[src/rtl/mem_handshake_ctrl_pkg.sv]
// Shared definitions for the memory handshake controller: access sizes,
// FSM encoding and the alignment check used by the optional fault path.
package mem_ctrl_pkg;

  localparam logic [1:0] SIZE_BYTE = 2'b00;
  localparam logic [1:0] SIZE_HALF = 2'b01;
  localparam logic [1:0] SIZE_WORD = 2'b10;

  localparam logic [2:0] ST_IDLE    = 3'd0;
  localparam logic [2:0] ST_WAIT    = 3'd1;
  localparam logic [2:0] ST_STROBE  = 3'd2;
  localparam logic [2:0] ST_CAPTURE = 3'd3;
  localparam logic [2:0] ST_DONE    = 3'd4;

  typedef enum logic [2:0] {
    IDLE    = ST_IDLE,
    WAIT    = ST_WAIT,
    STROBE  = ST_STROBE,
    CAPTURE = ST_CAPTURE,
    DONE    = ST_DONE
  } state_t;

  // Reserved size 2'b11 behaves as a word access.
  function automatic logic misaligned(input logic [1:0] size, input logic [1:0] off);
    case (size)
      SIZE_BYTE: misaligned = 1'b0;
      SIZE_HALF: misaligned = off[0];
      default:   misaligned = |off;
    endcase
  endfunction

endpackage

[src/rtl/mem_handshake_ctrl_if.sv]
// Datapath request/response and RAM port bundle for mem_handshake_ctrl.
// The fault signal exists only when MEM_ALIGN_FAULT_EN is defined.
interface mem_handshake_ctrl_if;
  logic        mov;
  logic        rw;
  logic [1:0]  size;
  logic [31:0] addr;
  logic [31:0] wdata;
  logic        mfc;
  logic [31:0] rdata;
  logic        mem_en;
  logic        mem_we;
  logic [29:0] mem_addr;
  logic [3:0]  mem_be;
  logic [31:0] mem_wdata;
  logic [31:0] mem_rdata;
`ifdef MEM_ALIGN_FAULT_EN
  logic        fault;
`endif

  modport slave (
`ifdef MEM_ALIGN_FAULT_EN
    output fault,
`endif
    input  mov, rw, size, addr, wdata, mem_rdata,
    output mfc, rdata, mem_en, mem_we, mem_addr, mem_be, mem_wdata
  );

  modport master (
`ifdef MEM_ALIGN_FAULT_EN
    input  fault,
`endif
    output mov, rw, size, addr, wdata, mem_rdata,
    input  mfc, rdata, mem_en, mem_we, mem_addr, mem_be, mem_wdata
  );
endinterface

[src/rtl/mem_handshake_ctrl_lane_align.sv]
// Little-endian lane steering: byte enables and store replication on the way
// out, lane extraction with zero-extension on the way back.
module mem_lane_align
  import mem_ctrl_pkg::*;
(
  input  logic [1:0]  size,
  input  logic [1:0]  off,
  input  logic [31:0] wdata,
  input  logic [31:0] ram_word,
  output logic [3:0]  be,
  output logic [31:0] wrep,
  output logic [31:0] rext
);

  logic [7:0] rbyte;

  always_comb begin
    be    = 4'b1111;
    wrep  = wdata;
    rext  = ram_word;
    rbyte = ram_word[{off, 3'b000} +: 8];
    case (size)
      SIZE_BYTE: begin
        be   = 4'b0001 << off;
        wrep = {4{wdata[7:0]}};
        rext = {24'h0, rbyte};
      end
      SIZE_HALF: begin
        // off[0] is ignored: halfwords always land on a lane pair.
        be   = off[1] ? 4'b1100 : 4'b0011;
        wrep = {2{wdata[15:0]}};
        rext = off[1] ? {16'h0, ram_word[31:16]} : {16'h0, ram_word[15:0]};
      end
      default: begin
        be   = 4'b1111;
        wrep = wdata;
        rext = ram_word;
      end
    endcase
  end

endmodule

[src/rtl/mem_handshake_ctrl.sv]
// Fixed-latency MOV/MFC memory controller for a synchronous 32-bit word RAM.
// Optional MEM_ALIGN_FAULT_EN flags misaligned half/word accesses instead of aligning them.
module mem_handshake_ctrl
  import mem_ctrl_pkg::*;
#(
  parameter int WAIT_CYCLES = 2,
  parameter int CNT_W       = 4
) (
  input logic                 clk,
  input logic                 rst_n,
  mem_handshake_ctrl_if.slave bus
);

  state_t            state_q, state_d;
  logic [CNT_W-1:0]  cnt_q;
  logic              rw_q;
  logic [1:0]        size_q;
  logic [31:0]       addr_q;
  logic [31:0]       wdata_q;
  logic              abort_q;
  logic              mfc_q;
  logic [31:0]       rdata_q;
  logic              flt_in;
  logic              flt_q;
  logic [3:0]        be;
  logic [31:0]       wrep;
  logic [31:0]       rext;

  mem_lane_align u_align (
    .size     (size_q),
    .off      (addr_q[1:0]),
    .wdata    (wdata_q),
    .ram_word (bus.mem_rdata),
    .be       (be),
    .wrep     (wrep),
    .rext     (rext)
  );

`ifdef MEM_ALIGN_FAULT_EN
  logic fault_q;
  assign flt_in    = misaligned(bus.size, bus.addr[1:0]);
  assign bus.fault = fault_q;
`else
  assign flt_in = 1'b0;
`endif

  always_comb begin
    state_d = state_q;
    case (state_q)
      IDLE: begin
        if (bus.mov) begin
          if (flt_in)                state_d = CAPTURE;
          else if (WAIT_CYCLES == 0) state_d = STROBE;
          else                       state_d = WAIT;
        end
      end
      WAIT: begin
        if (!bus.mov)                   state_d = IDLE;
        else if (cnt_q == CNT_W'(1))    state_d = STROBE;
      end
      STROBE:  state_d = CAPTURE;
      // An access that lost mov after issue still completes, but never signals mfc.
      CAPTURE: state_d = (bus.mov && !abort_q) ? DONE : IDLE;
      DONE:    if (!bus.mov) state_d = IDLE;
      default: state_d = IDLE;
    endcase
  end

  always_ff @(posedge clk or negedge rst_n) begin
    if (!rst_n) begin
      state_q <= IDLE;
      cnt_q   <= '0;
      rw_q    <= 1'b0;
      size_q  <= 2'b00;
      addr_q  <= '0;
      wdata_q <= '0;
      abort_q <= 1'b0;
      flt_q   <= 1'b0;
      mfc_q   <= 1'b0;
      rdata_q <= '0;
    end else begin
      state_q <= state_d;
      case (state_q)
        IDLE: begin
          if (bus.mov) begin
            rw_q    <= bus.rw;
            size_q  <= bus.size;
            addr_q  <= bus.addr;
            wdata_q <= bus.wdata;
            cnt_q   <= CNT_W'(WAIT_CYCLES);
            abort_q <= 1'b0;
            flt_q   <= flt_in;
          end
        end
        WAIT:    cnt_q <= cnt_q - 1'b1;
        STROBE:  if (!bus.mov) abort_q <= 1'b1;
        CAPTURE: if (rw_q && !flt_q) rdata_q <= rext;
        default: ;
      endcase
      mfc_q <= (state_q == DONE) && bus.mov;
    end
  end

`ifdef MEM_ALIGN_FAULT_EN
  always_ff @(posedge clk or negedge rst_n) begin
    if (!rst_n) fault_q <= 1'b0;
    else        fault_q <= (state_q == DONE) && bus.mov && flt_q;
  end
`endif

  // RAM strobe and qualifiers decode straight from the state register.
  assign bus.mem_en    = (state_q == STROBE);
  assign bus.mem_we    = (state_q == STROBE) && !rw_q;
  assign bus.mem_be    = (state_q == STROBE) ? be : 4'b0000;
  assign bus.mem_addr  = addr_q[31:2];
  assign bus.mem_wdata = wrep;
  assign bus.mfc       = mfc_q;
  assign bus.rdata     = rdata_q;

endmodule

[src/flat_wrapper.sv]
// flat-port wrapper written by rule: the top's interface ports become plain ports
module mem_handshake_ctrl_flat import mem_ctrl_pkg::*;
#(
  parameter int WAIT_CYCLES = 2,
  parameter int CNT_W       = 4
)
  (clk, rst_n, bus_mov, bus_rw, bus_size, bus_addr, bus_wdata, bus_mem_rdata, bus_mfc, bus_rdata, bus_mem_en, bus_mem_we, bus_mem_addr, bus_mem_be, bus_mem_wdata);
  mem_handshake_ctrl_if bus_i ();
  input logic clk;
  input logic rst_n;
  input wire logic [$bits(bus_i.mov)-1:0] bus_mov;
  input wire logic [$bits(bus_i.rw)-1:0] bus_rw;
  input wire logic [$bits(bus_i.size)-1:0] bus_size;
  input wire logic [$bits(bus_i.addr)-1:0] bus_addr;
  input wire logic [$bits(bus_i.wdata)-1:0] bus_wdata;
  input wire logic [$bits(bus_i.mem_rdata)-1:0] bus_mem_rdata;
  output wire logic [$bits(bus_i.mfc)-1:0] bus_mfc;
  output wire logic [$bits(bus_i.rdata)-1:0] bus_rdata;
  output wire logic [$bits(bus_i.mem_en)-1:0] bus_mem_en;
  output wire logic [$bits(bus_i.mem_we)-1:0] bus_mem_we;
  output wire logic [$bits(bus_i.mem_addr)-1:0] bus_mem_addr;
  output wire logic [$bits(bus_i.mem_be)-1:0] bus_mem_be;
  output wire logic [$bits(bus_i.mem_wdata)-1:0] bus_mem_wdata;
  assign bus_i.mov = bus_mov;
  assign bus_i.rw = bus_rw;
  assign bus_i.size = bus_size;
  assign bus_i.addr = bus_addr;
  assign bus_i.wdata = bus_wdata;
  assign bus_i.mem_rdata = bus_mem_rdata;
  assign bus_mfc = bus_i.mfc;
  assign bus_rdata = bus_i.rdata;
  assign bus_mem_en = bus_i.mem_en;
  assign bus_mem_we = bus_i.mem_we;
  assign bus_mem_addr = bus_i.mem_addr;
  assign bus_mem_be = bus_i.mem_be;
  assign bus_mem_wdata = bus_i.mem_wdata;
  mem_handshake_ctrl #(.WAIT_CYCLES(WAIT_CYCLES), .CNT_W(CNT_W)) u_core (.clk(clk), .rst_n(rst_n), .bus(bus_i));
endmodule
[config.mk]
export PLATFORM = asap7
export DESIGN_NAME = mem_handshake_ctrl_flat
export DESIGN_NICKNAME = d
export VERILOG_FILES = /design/src/rtl/mem_handshake_ctrl_pkg.sv /design/src/rtl/mem_handshake_ctrl_if.sv /design/src/rtl/mem_handshake_ctrl_lane_align.sv /design/src/rtl/mem_handshake_ctrl.sv /design/src/flat_wrapper.sv
export SDC_FILE = /design/constraint.sdc
export NUM_CORES = 1
export LEC_CHECK = 0
export BUFFER_PORTS_ARGS = -buffer_cell BUFx3_ASAP7_75t_R
export CELL_PAD_IN_SITES_DETAIL_PLACEMENT = 1
export CELL_PAD_IN_SITES_GLOBAL_PLACEMENT = 2
export CORE_MARGIN = 1.2
export CORE_UTILIZATION = 36
export CORNER = WC
export DETAILED_ROUTE_END_ITERATION = 16
export MAX_ROUTING_LAYER = M5
export PLACE_DENSITY_LB_ADDON = 0.1
export SLEW_MARGIN = 20
export SYNTH_ARGS = -nofsm -noshare
export SYNTH_HDL_FRONTEND = slang
export SYNTH_SLANG_ARGS = --single-unit
[constraint.sdc]
# times in ps, capacitances in fF
create_clock -name clk -period 841 [get_ports clk]
set_input_delay 42.05 -clock clk [delete_from_list [all_inputs] [get_ports clk]]
set_output_delay 42.05 -clock clk [all_outputs]
set_load 1 [all_outputs]
After elaboration in Yosys (flattened, before gate mapping)
Index checks and enable logic that the tools add are counted.
- register bits: 108
- bits of input ports: 102
- output and inout bits: 101
- add/sub/neg operators: 1
- equality and inequality tests: 10
- shifts and indexed selects: 2
- multiplexer cells: 17
- reduce and logical (&&, ||, !) cells: 14
- operators by type and width (kind ; count):
    $pmux W32 S2 ; 2
    $shiftx A32 B6 Y8 ; 1
    $mux W16 ; 1
    $pmux W4 S2 ; 2
    $mux W3 ; 5
    $pmux W3 S5 ; 1
    $mux W4 ; 3
    $eq A3 B2 Y1 const B ; 2
    $ne A2 B2 Y1 const B ; 3
    $reduce_and A2 Y1 ; 3
    $reduce_and A3 Y1 ; 2
    $eq A4 B1 Y1 const B ; 1
    $reduce_bool A2 Y1 ; 2
    $shl A1 B2 Y4 const A ; 1
    $sub A4 B1 Y4 const B ; 1
    $eq A3 B1 Y1 const B ; 1
    $eq A3 B3 Y1 const B ; 1
    $logic_and A1 B1 Y1 ; 3
    $logic_not A3 Y1 ; 1
    $ne A3 B2 Y1 const B ; 1
    $eq A2 B1 Y1 const B ; 1
    $logic_not A1 Y1 ; 2
    $logic_not A2 Y1 ; 1
    $mux W1 ; 2
    $pmux W1 S2 ; 1

Logic depth before layout (Yosys ltp)
Gate-level depths: netlist of run 1.
- depth in word-level cells: 4
- gate-level depth with buffers: 6
- depth with buffers taken out: 4

Modules after synthesis
From an unflattened synthesis of run 1, not the netlist that was laid out.
- cell total of the unflattened synthesis: 645
- area total of the unflattened synthesis: 86.416 um2
- modules (own cells, without submodules) (module ; times used ; cells an instance ; area an instance (um2) ; sequential area each (um2)):
    mem_handshake_ctrl ; 1 ; 501 ; 72.565 ; 40.941
    mem_lane_align ; 1 ; 144 ; 13.851 ; 0.000

Worst setup path before layout of run 1
Ideal clock, no wire load.
- path type: register to register
- start: register u_core.state_q[1]
- end: register u_core.rdata_q[22] (netlist: u_core.bus.rdata[22])
- library setup time: 34.0 ps
- arrival time: 342.4 ps
- data required time: 807.0 ps
- slack: 464.6 ps
- stages on the path, launching flop included: 6
- buffers on the path: 1
- period minus slack after synthesis: 376.4 ps
- path through: DFFASRHQNx1 INVx1 AND4x2 BUFx6f AND3x1 AO21x2
- word-level cells in the longest chain between the ends: 2
- RTL lines (item ; RTL line ; text):
    from (decl) ; mem_handshake_ctrl.sv:14 ; state_t state_q, state_d;
    from (signal assigned) ; mem_handshake_ctrl.sv:82 ; state_q <= state_d;
    $eq A3 B2 Y1 ; mem_handshake_ctrl.sv:83 ; case (state_q)
    $reduce_and A2 Y1 (no source line) ; -- ;
    to (signal assigned) ; mem_handshake_ctrl.sv:97 ; CAPTURE: if (rw_q && !flt_q) rdata_q <= rext;
    to (decl) ; mem_handshake_ctrl.sv:22 ; logic [31:0] rdata_q;
Every way passes these cells.
A chain may end at the register's enable or synchronous reset.

Worst setup path in the final report of run 1
- start: register u_core.addr_q[1]
- end: output port bus_mem_be[2]
- word-level cells in the longest chain between the ends: 3
- RTL lines (item ; RTL line ; text):
    from (decl) ; mem_handshake_ctrl.sv:18 ; logic [31:0] addr_q;
    from (signal assigned) ; mem_handshake_ctrl.sv:88 ; addr_q <= bus.addr;
    $mux W4 or $shl A1 B2 Y4 (tied branches) ; mem_handshake_ctrl_lane_align.sv:30, mem_handshake_ctrl_lane_align.sv:24 ;
    $pmux W4 S2 * ; mem_handshake_ctrl_lane_align.sv:22 ; case (size)
    $mux W4 * ; mem_handshake_ctrl.sv:114 ; assign bus.mem_be = (state_q == STROBE) ? be : 4'b0000;
    to (decl) ; flat_wrapper.sv:22 ; output wire logic [$bits(bus_i.mem_be)-1:0] bus_mem_be;
Every way passes the cells marked *; elsewhere a longest branch is shown, timed or not.

==> results_dict.tcl, run 1 <==
set metrics [dict create \
    crit_path_end_kind "primary output" \
    period_share 0.707 \
    fmaxAchievable_mhz 1680 \
    yosys.area.top_type "DFFASRHQNx1" \
    route.detailed.drc 0 \
    coreArea_um2 232 \
    syn_inst 634 \
    max-cap-violations 0 \
    total_leakage_power_nw 1300 \
    dp.cells 986 \
    finalNonFillerCells 1179 \
    drive_gt1_frac 0.451 \
    dieArea_um2 317 \
    cts_sinks 108 \
    syn2layout_area_growth_pct 42.2 \
    crit_required_ps 799 \
    start_util 0.369 \
    cts_buffer_depth 2 \
    ir_drop_v 0.00175 \
    setup_violations 0 \
    io_buffers 202 \
    ys_warn_count 1 \
    synth.cell_area_um2 85.5 \
    clk_pin_slew_ps 52 \
    numCtsBuffers 9 \
    r2r_start "u_core.size_q[1]" \
    hp-start "bus_addr[17]" \
    via_count 7167 \
    grt_pass1_wl_um 3760 \
    gp_congestion 0.587 \
    slew_headroom 0.275 \
    track_usage 0.119 \
    totalWireLength_um 2400 \
    grt_max_degree 84 \
    crit_start "u_core.addr_q[1]" \
    tritoncts "built" \
    htree_levels 3 \
    postRouteAntennaNets 0 \
    hold_path.class "primary input to flop" \
    drt_iter0_drc 121 \
    status "complete, no violations" \
    p_per_area_nw_per_um2 5370 \
    post_drt_wl_per_cell_um 2.03 \
    rsz0062_at_grt "no" \
    dp_hpwl_um 1680 \
    synthTopCellsByCount "DFFASRHQNx1, AO21x1, INVx1, NOR2x1, BUFx2" \
    final_net_count 1164 \
    power.total_mw 0.653 \
    die_w_um 17.8 \
    worstSetupStartpointType "flop" \
    synth_top_area_share 0.479 \
    io_pins 203 \
    nFillCells 1709 \
    synth_area_per_cell_um2 0.135 \
    tightest_slew_ps 232 \
    worst-path-max-fanout 35 \
    yosysMostFrequentCell "DFFASRHQNx1" \
    synthTopCellsByArea "DFFASRHQNx1, AO21x1, NOR2x1" \
    fin_crit_ps 594 \
    firstDrtPassIters 4 \
    criticalPathCategory "flop to primary output" \
    hold_viol_final 0 \
    fin_tns_setup_ps 0 \
    ys.flop_type "DFFASRHQNx1" \
    post_cts.repair.setup_buffers 0 \
    fin_skew_ps 8.41 \
    n_antenna_cell 0 \
    ys_seq_area_frac 0.479 \
    grt-ovfl-total 0 \
    synthArstFlopShare 1.00 \
    vias_per_cell 6.08 \
    die_y_um 17.8 \
    num_rows 56 \
    netlist-cell-type-count 30 \
    drv_slew 0 \
    cts-root-buf "BUFx4" \
    grt_pass1_vias 7202 \
    ys_seq_elements 108 \
    clk_latency_ps 100 \
    critPathArrivalTime_ps 552 \
]
-- worst max-delay path, cell delays in order, from the launching register on --
cell and delay (ps):
DFFASRHQNx1 100, BUFx2 123, INVx1 108, OA21x2 52, OA21x2 36, BUFx3 31
-- stage by stage --
stage | setup WS, ps | cell area (um2) | hold WS, ps | util
4_1_cts | 241 | 120 | 1.82 | 0.517
5_1_grt | 218 | 122 | 0.472 | 0.524
6_report | 247 | 122 | 6.59 | 0.524
3_3_place_gp | 303 | 105 | 58.1 | 0.455
2_1_floorplan | 465 | 90.2 | 13.8 | -
3_5_place_dp | 295 | 105 | 58.3 | 0.455
-- timing repair --
| action | 4_1_cts | 5_1_grt |
|---|---|---|
| hold buffers | 170 | 1 |
| hold endpoints to repair | 125 | 4 |
| resized for setup | 0 | 0 |
-- power by group --
group | switching, mW | internal, mW | leakage, nW
Clock | 0.0444 | 0.0227 | 29.9
Combinational | 0.155 | 0.199 | 1020
Sequential | 0.0459 | 0.185 | 242
Total | 0.245 | 0.407 | 1300
-- logic make-up after synthesis --
family / Yosys count / synth area share
flops: 108 / 0.479
other cells: 1 / 0.000511
simple gates: 160 / 0.166
compound gates: 190 / 0.226
xor+xnor: 2 / 0.00375
buf+inv: 173 / 0.125
-- registers in the layout, summed over array words and instances (netlist names) --
name,count
u_core.addr_q,32
u_core.size_q,2
u_core.bus.rdata,32
u_core.rw_q,1
u_core.abort_q,1
u_core.bus.mfc,1
u_core.state_q,3
u_core.wdata_q,32
u_core.cnt_q,4
-- per-layer routing --
layer  routed length (um)  share of wire  global-route usage
M6                      0              0                   -
M7                      0              0                   -
M3                   1150           0.48               0.183
M5                    123          0.051              0.0342
M2                    931           0.39               0.199
M4                    197          0.082              0.0307
-- cells in the final DEF (no fill, tap or decap), types with 11 or more instances in the layout --
cell type / count
AO21x1: 100
TIEHIx1: 108
OA21x2: 33
BUFx3: 203
BUFx2: 173
INVx1: 94
AND2x2: 11
NAND2x1: 43
DFFASRHQNx1: 108
AND3x1: 18
NOR2x1: 69
-- worst paths after layout --
| check | to | slack [ps] | cells after the start |
|---|---|---|---|
| min | u_core.addr_q[17] | 7 | 5 |
| max reg2reg | u_core.bus.rdata[5] | 288 | 4 |
| max in group asynchronous | u_core.addr_q[19] | 742 | 4 |
| min reg2reg | u_core.bus.rdata[15] | 83 | 1 |
| max | bus_mem_be[2] | 247 | 5 |
| min in group asynchronous | u_core.bus.rdata[3] | 20 | 4 |
-- final cells by class --
| type | instances | area (um2) | area share |
|---|---|---|---|
| repair buffers | 385 | 32.4 | 0.267 |
| clock inverters | 6 | 0.875 | 0.00719 |
| multi-input cells | 352 | 33.9 | 0.279 |
| inverters | 98 | 4.37 | 0.0360 |
| tie cells | 108 | 4.72 | 0.0388 |
| well taps | 112 | 3.27 | 0.0269 |
| flip-flops and latches | 108 | 40.9 | 0.337 |
| clock buffers | 10 | 1.09 | 0.00899 |
(Power assumes the default switching activity.)
==> run 2: changes to the inputs <==
ABC_AREA = 1   (was default)
CORE_UTILIZATION = 31   (was 36)
clock period = 544 ps   (was 841 ps; I/O delays follow)
==> run 2 against run 1 <==
Compared with the run above: sequential share of layout area fell by 3.0 points; clock-buffer cell count did not move; register-to-register slack got worse by 230 ps; worst setup slack got worse by 200 ps; combinational power rose by 81%; hold slack got worse by 3.0 ps; clock power rose by 39%; final area rose by 9.8%; sequential power rose by 66%; final cell count rose by 14%; critical path type unchanged; largest power group unchanged.
==> results_dict.tcl, run 2 <==
set metrics [dict create \
    max-cap-violations 0 \
    io_pins 203 \
    hold_path.class "primary input to flop" \
    hold_path_end "u_core.state_q[1]" \
    cpMostUsedCell "OA21x2" \
    crit_required_ps 517 \
    htree_levels 3 \
    synthArstFlopShare 1.00 \
    yosys.area.top_type "DFFASRHQNx1" \
    rr_worst_depth 6 \
    track_usage 0.104 \
    total_leakage_power_nw 1340 \
    synth.cell_area_um2 93.0 \
    synthTopCellsByArea "DFFASRHQNx1, NAND2x1, AOI21x1" \
    route.detailed.drc 0 \
    final_common_cell "BUFx2" \
    fin_tns_setup_ps 0 \
    firstDrtPassIters 3 \
    grt_pass1_vias 7694 \
    ir_drop_v 0.00241 \
    fin_skew_ps 9.23 \
    ys_seq_area_frac 0.440 \
    drive_gt1_frac 0.433 \
    crit_slowest_cell "DFFASRHQNx1" \
    drt_iter0_drc 108 \
    synth_comb_area_leader "compound AO/OA/AOI/OAI gates" \
    dp_hpwl_um 1850 \
    drv_slew 0 \
    grt_pass1_wl_um 3990 \
    start_util 0.317 \
    n_antenna_cell 0 \
    worstSetupStartpointType "flop" \
    reg2reg_slack_ps 60 \
    synth_area_per_cell_um2 0.135 \
    hp-start "bus_mov" \
    post_drt_wl_per_cell_um 1.90 \
    netlist-cell-type-count 29 \
    hold_viol_final 0 \
    criticalPathCategory "flop to primary output" \
    fin_crit_ps 499 \
    slowest_delay_ps 141 \
    slew_headroom 0.317 \
    finalNonFillerCells 1342 \
    yosysMostFrequentCell "INVx1" \
    power.total_mw 1.12 \
    dieArea_um2 389 \
    gp_congestion 0.574 \
    synthSimpleGateAreaFrac 0.208 \
    coreArea_um2 293 \
    clk_pin_slew_ps 49 \
    ys.flop_type "DFFASRHQNx1" \
    vias_per_cell 5.72 \
    worst-path-max-fanout 46 \
    synth-compound-area-share 0.210 \
    numCtsBuffers 9 \
    fmaxAchievable_mhz 2000 \
    ys_warn_count 1 \
    synth_top_area_share 0.440 \
    syn2layout_area_growth_pct 43.6 \
    syn_inst 687 \
    dr_wl_m4_um 197 \
    synth_fa_ha_area_frac 0 \
    io_buffers 202 \
    tightest_slew_ps 219 \
    die_w_um 19.7 \
    cts_sinks 108 \
    p_per_area_nw_per_um2 8390 \
    rsz0062_at_grt "no" \
    final_net_count 1314 \
    setup_violations 0 \
    crit_chain "INVx3 > BUFx6f > OA21x2 > OA21x2 > BUFx3" \
    drt-m2-wl_um 1060 \
    totalWireLength_um 2550 \
    grt-ovfl-total 0 \
    status "complete, no violations" \
    nFillCells 2091 \
    cts-root-buf "BUFx4" \
    period_share 0.917 \
    whs_path_depth 6 \
    critPathArrivalTime_ps 472 \
    cts_buffer_depth 2 \
    synthTopCellsByCount "INVx1, DFFASRHQNx1, NAND2x1, NOR2x1, AOI21x1" \
    crit_path_end_kind "primary output" \
    final_cell_mix "BUFx2, BUFx3, INVx1" \
    num_rows 63 \
    dp.cells 1066 \
    dr_wl_m3_um 1170 \
    grt_max_degree 60 \
    ys_seq_elements 108 \
    r2r_start "u_core.state_q[2]" \
    die_y_um 19.7 \
    tritoncts "built" \
    via_count 7676 \
    clk_latency_ps 100 \
    synth-xor-area-share 0.00345 \
    postRouteAntennaNets 0 \
    r2r-end "u_core.addr_q[23]" \
]
## run 2: changes by cell type after synthesis, sizes merged, moves of 14 or more
| cell | before | now |
|---|---|---|
| AND3 | 18 | 4 |
| AO21 | 110 | 14 |
| AOI21 | 10 | 76 |
| INV | 98 | 119 |
| NAND2 | 44 | 107 |
| NOR2 | 69 | 88 |
| OA21 | 33 | 5 |
| OAI21 | 10 | 45 |
## run 2: through the flow
step / cell area, um2 / util / setup WS [ps] / hold slack, ps
2_1_floorplan: 97.6 / - / 197 / -1.05
3_3_place_gp: 113 / 0.385 / 111 / 59.5
3_5_place_dp: 113 / 0.385 / 91.1 / 60.0
4_1_cts: 130 / 0.445 / 15.5 / -50.2
5_1_grt: 134 / 0.456 / 19.9 / -0.0469
6_report: 134 / 0.456 / 45.2 / 3.58
## run 2: per-layer routing
layer	track usage	up-vias	part of all wire
M1	-	3021	-
M2	0.185	4196	0.42
M3	0.156	348	0.46
M4	0.0231	111	0.077
M5	0.0290	0	0.050
M6	-	0	0
M7	-	-	0
## run 2: report_power, final
group	switching [mW]	internal, mW	total, mW
combinational	0.333	0.309	0.643
clock	0.0640	0.0292	0.0932
sequential	0.0648	0.319	0.384
## run 2: repair_timing
| action | 4_1_cts | 5_1_grt |
|---|---|---|
| hold endpoints to repair | 162 | 90 |
| setup buffers | 0 | 0 |
| setup endpoints to repair | 0 | 1 |
| hold buffers | 218 | 43 |
| gates resized for setup | 0 | 1 |
## run 2: kinds of logic (layout without fill, tap and decap cells)
family,after synthesis,count (layout)
AOI/OAI and AO/OA,166,166
xor gates and xnor gates,2,2
buffers and inverters,191,613
DFF,108,108
other,1,108
and+or+nand+nor,219,219
## run 2: final cells by class
class	count	area [um2]	share of cell area
tie cells	108	4.72	0.0354
multi-input cells	387	39.1	0.293
inverters	119	5.31	0.0397
clock buffers	10	0.991	0.00743
flip-flops and latches	108	40.9	0.307
well taps	126	3.67	0.0275
repair buffers	479	38.3	0.287
clock inverters	5	0.467	0.00349
## run 2: worst max-delay path by stage
stage / from / to / slack (ps) / depth (start not counted)
6_report: u_core.size_q[1] / bus_mem_be[1] / 45 / 5
5_1_grt: u_core.size_q[1] / bus_mem_wdata[15] / 20 / 4
4_1_cts: u_core.size_q[1] / bus_mem_be[3] / 16 / 5
3_5_place_dp: u_core.state_q[2] / u_core.addr_q[24] / 91 / 5
3_3_place_gp: u_core.state_q[2] / u_core.addr_q[22] / 111 / 5
2_1_floorplan: u_core.state_q[2] / u_core.addr_q[25] / 197 / 6
## run 2: worst max-delay path: cells and delay by family (launching register included)
family	cells	cell delay, ps
flops	1	141
buf+inv	3	129
compound gates	2	96
==> run 3: changes to the inputs <==
REMOVE_ABC_BUFFERS = 1   (was default)
==> run 3 against run 2 <==
Compared with the run above: via count fell by 0.68%; critical path depth grew 1; wire length grew 0.12%; die area did not move; critical endpoint is now u_core.addr_q[14]; highest routed layer unchanged.
==> results_dict.tcl, run 3 (synthesis results as in run 2) <==
set metrics [dict create \
    status "complete, no violations" \
    p_per_area_nw_per_um2 8420 \
    drt_iter0_drc 129 \
    fin_ws_ps 37.4 \
    track_usage 0.105 \
    die_w_um 19.7 \
    vias_per_cell 5.63 \
    fmaxAchievable_mhz 1970 \
    setup_violations 0 \
    cts-root-buf "BUFx4" \
    num_rows 63 \
    rsz0062_at_grt "no" \
    drv_slew 0 \
    slew_headroom 0.437 \
    io_buffers 202 \
    ir_drop_v 0.00312 \
    critPathArrivalTime_ps 575 \
    start_util 0.317 \
    firstDrtPassIters 4 \
    via_count 7624 \
    cts_resized 0 \
    period_share 0.931 \
    criticalPathCategory "flop to flop" \
    route.detailed.drc 0 \
    tritoncts "built" \
    final_net_count 1325 \
    grt_max_degree 79 \
    syn2layout_area_growth_pct 45.2 \
    gp_congestion 0.574 \
    totalWireLength_um 2560 \
    post_drt_wl_per_cell_um 1.89 \
    hold_viol_final 0 \
    dieArea_um2 389 \
    io_pins 203 \
    grt-ovfl-total 0 \
    total_leakage_power_nw 1370 \
    clk_pin_slew_ps 46 \
    nFillCells 2119 \
    crit_path_end_kind "flop" \
    dp.cells 1065 \
    drive_gt1_frac 0.439 \
    crit_required_ps 612 \
    grt_pass1_wl_um 3970 \
    max-cap-violations 0 \
    cts_buffer_depth 2 \
    hold_path.class "primary input to flop" \
    dp_hpwl_um 1830 \
    die_y_um 19.7 \
    n_antenna_cell 0 \
    coreArea_um2 293 \
    final_cell_mix "BUFx2, BUFx3, INVx1" \
    tightest_slew_ps 180 \
    dp_slack_ps 75.0 \
    worstSetupStartpointType "flop" \
    htree_levels 3 \
    numCtsBuffers 9 \
    fin_skew_ps 7.15 \
    cts_sinks 108 \
    finalNonFillerCells 1354 \
    fin_crit_ps 507 \
    postRouteAntennaNets 0 \
    grt_pass1_vias 7831 \
    worst-path-max-fanout 33 \
    final_common_cell "BUFx2" \
    clk_latency_ps 98 \
]
## run 3: power breakdown
part           switching [mW]  total, mW  internal, mW
Clock                  0.0623     0.0981        0.0358
Sequential             0.0649      0.385         0.319
Combinational           0.337      0.653         0.315
Total                   0.464       1.14         0.671
## run 3: repair_timing
item                                    4_1_cts  5_1_grt
hold endpoints to repair                    182       82
hold buffers                                217       50
endpoints found under the setup margin        8        8
setup buffers                                 1        3
## run 3: worst max-delay path: stages (launching register included)
cell and delay [ps]:
DFFASRHQNx1 124, NAND2x1 51, OR3x1 94, BUFx5 108, NOR2x1 34, BUFx2 37
AOI21x1 17
## run 3: layer usage
metal  GRT usage  routed length [um]  vias to the layer above
M7             -                   0                        -
M6             -                   0                        0
M5        0.0285                 121                        0
M4        0.0278                 199                      117
M3         0.170                1280                      347
M2         0.165                 953                     4116
M1             -                   -                     3044
## run 3: cell type report
class                   count  area [um2]  area share
multi-input cells         387        39.1       0.290
well taps                 126        3.67      0.0272
flip-flops and latches    108        40.9       0.303
clock inverters             3       0.248     0.00184
repair buffers            490        39.6       0.293
tie cells                 108        4.72      0.0350
clock buffers              13        1.34     0.00994
inverters                 119        5.31      0.0393
## run 3: per-stage QoR
stage | instance area (um2) | utilization | setup TNS, ps | hold WS, ps | power (mW)
after floorplan | 90.1 | - | -51719 | -1.05 | 0.789
after global placement | 113 | 0.386 | 0 | 59.1 | 0.995
after detailed placement | 113 | 0.386 | 0 | 60.1 | 1.00
after CTS | 130 | 0.445 | 0 | -51.0 | 1.14
after global routing | 135 | 0.461 | 0 | -0.205 | 1.19
final | 135 | 0.461 | 0 | 3.61 | 1.14
## run 3: final timing paths
kind                                         from                    to  slack [ps]  cells past startpoint
worst max-delay path            u_core.state_q[2]     u_core.addr_q[14]          37                      6
worst min register to register  u_core.addr_q[17]     u_core.addr_q[17]          82                      1
min in group asynchronous                   rst_n  u_core.bus.rdata[29]          19                      4
worst min-delay path                 bus_addr[31]     u_core.addr_q[31]           4                      5
max in group asynchronous                   rst_n       u_core.cnt_q[0]         317                      6
worst max register to register  u_core.state_q[2]     u_core.addr_q[14]          37                      6
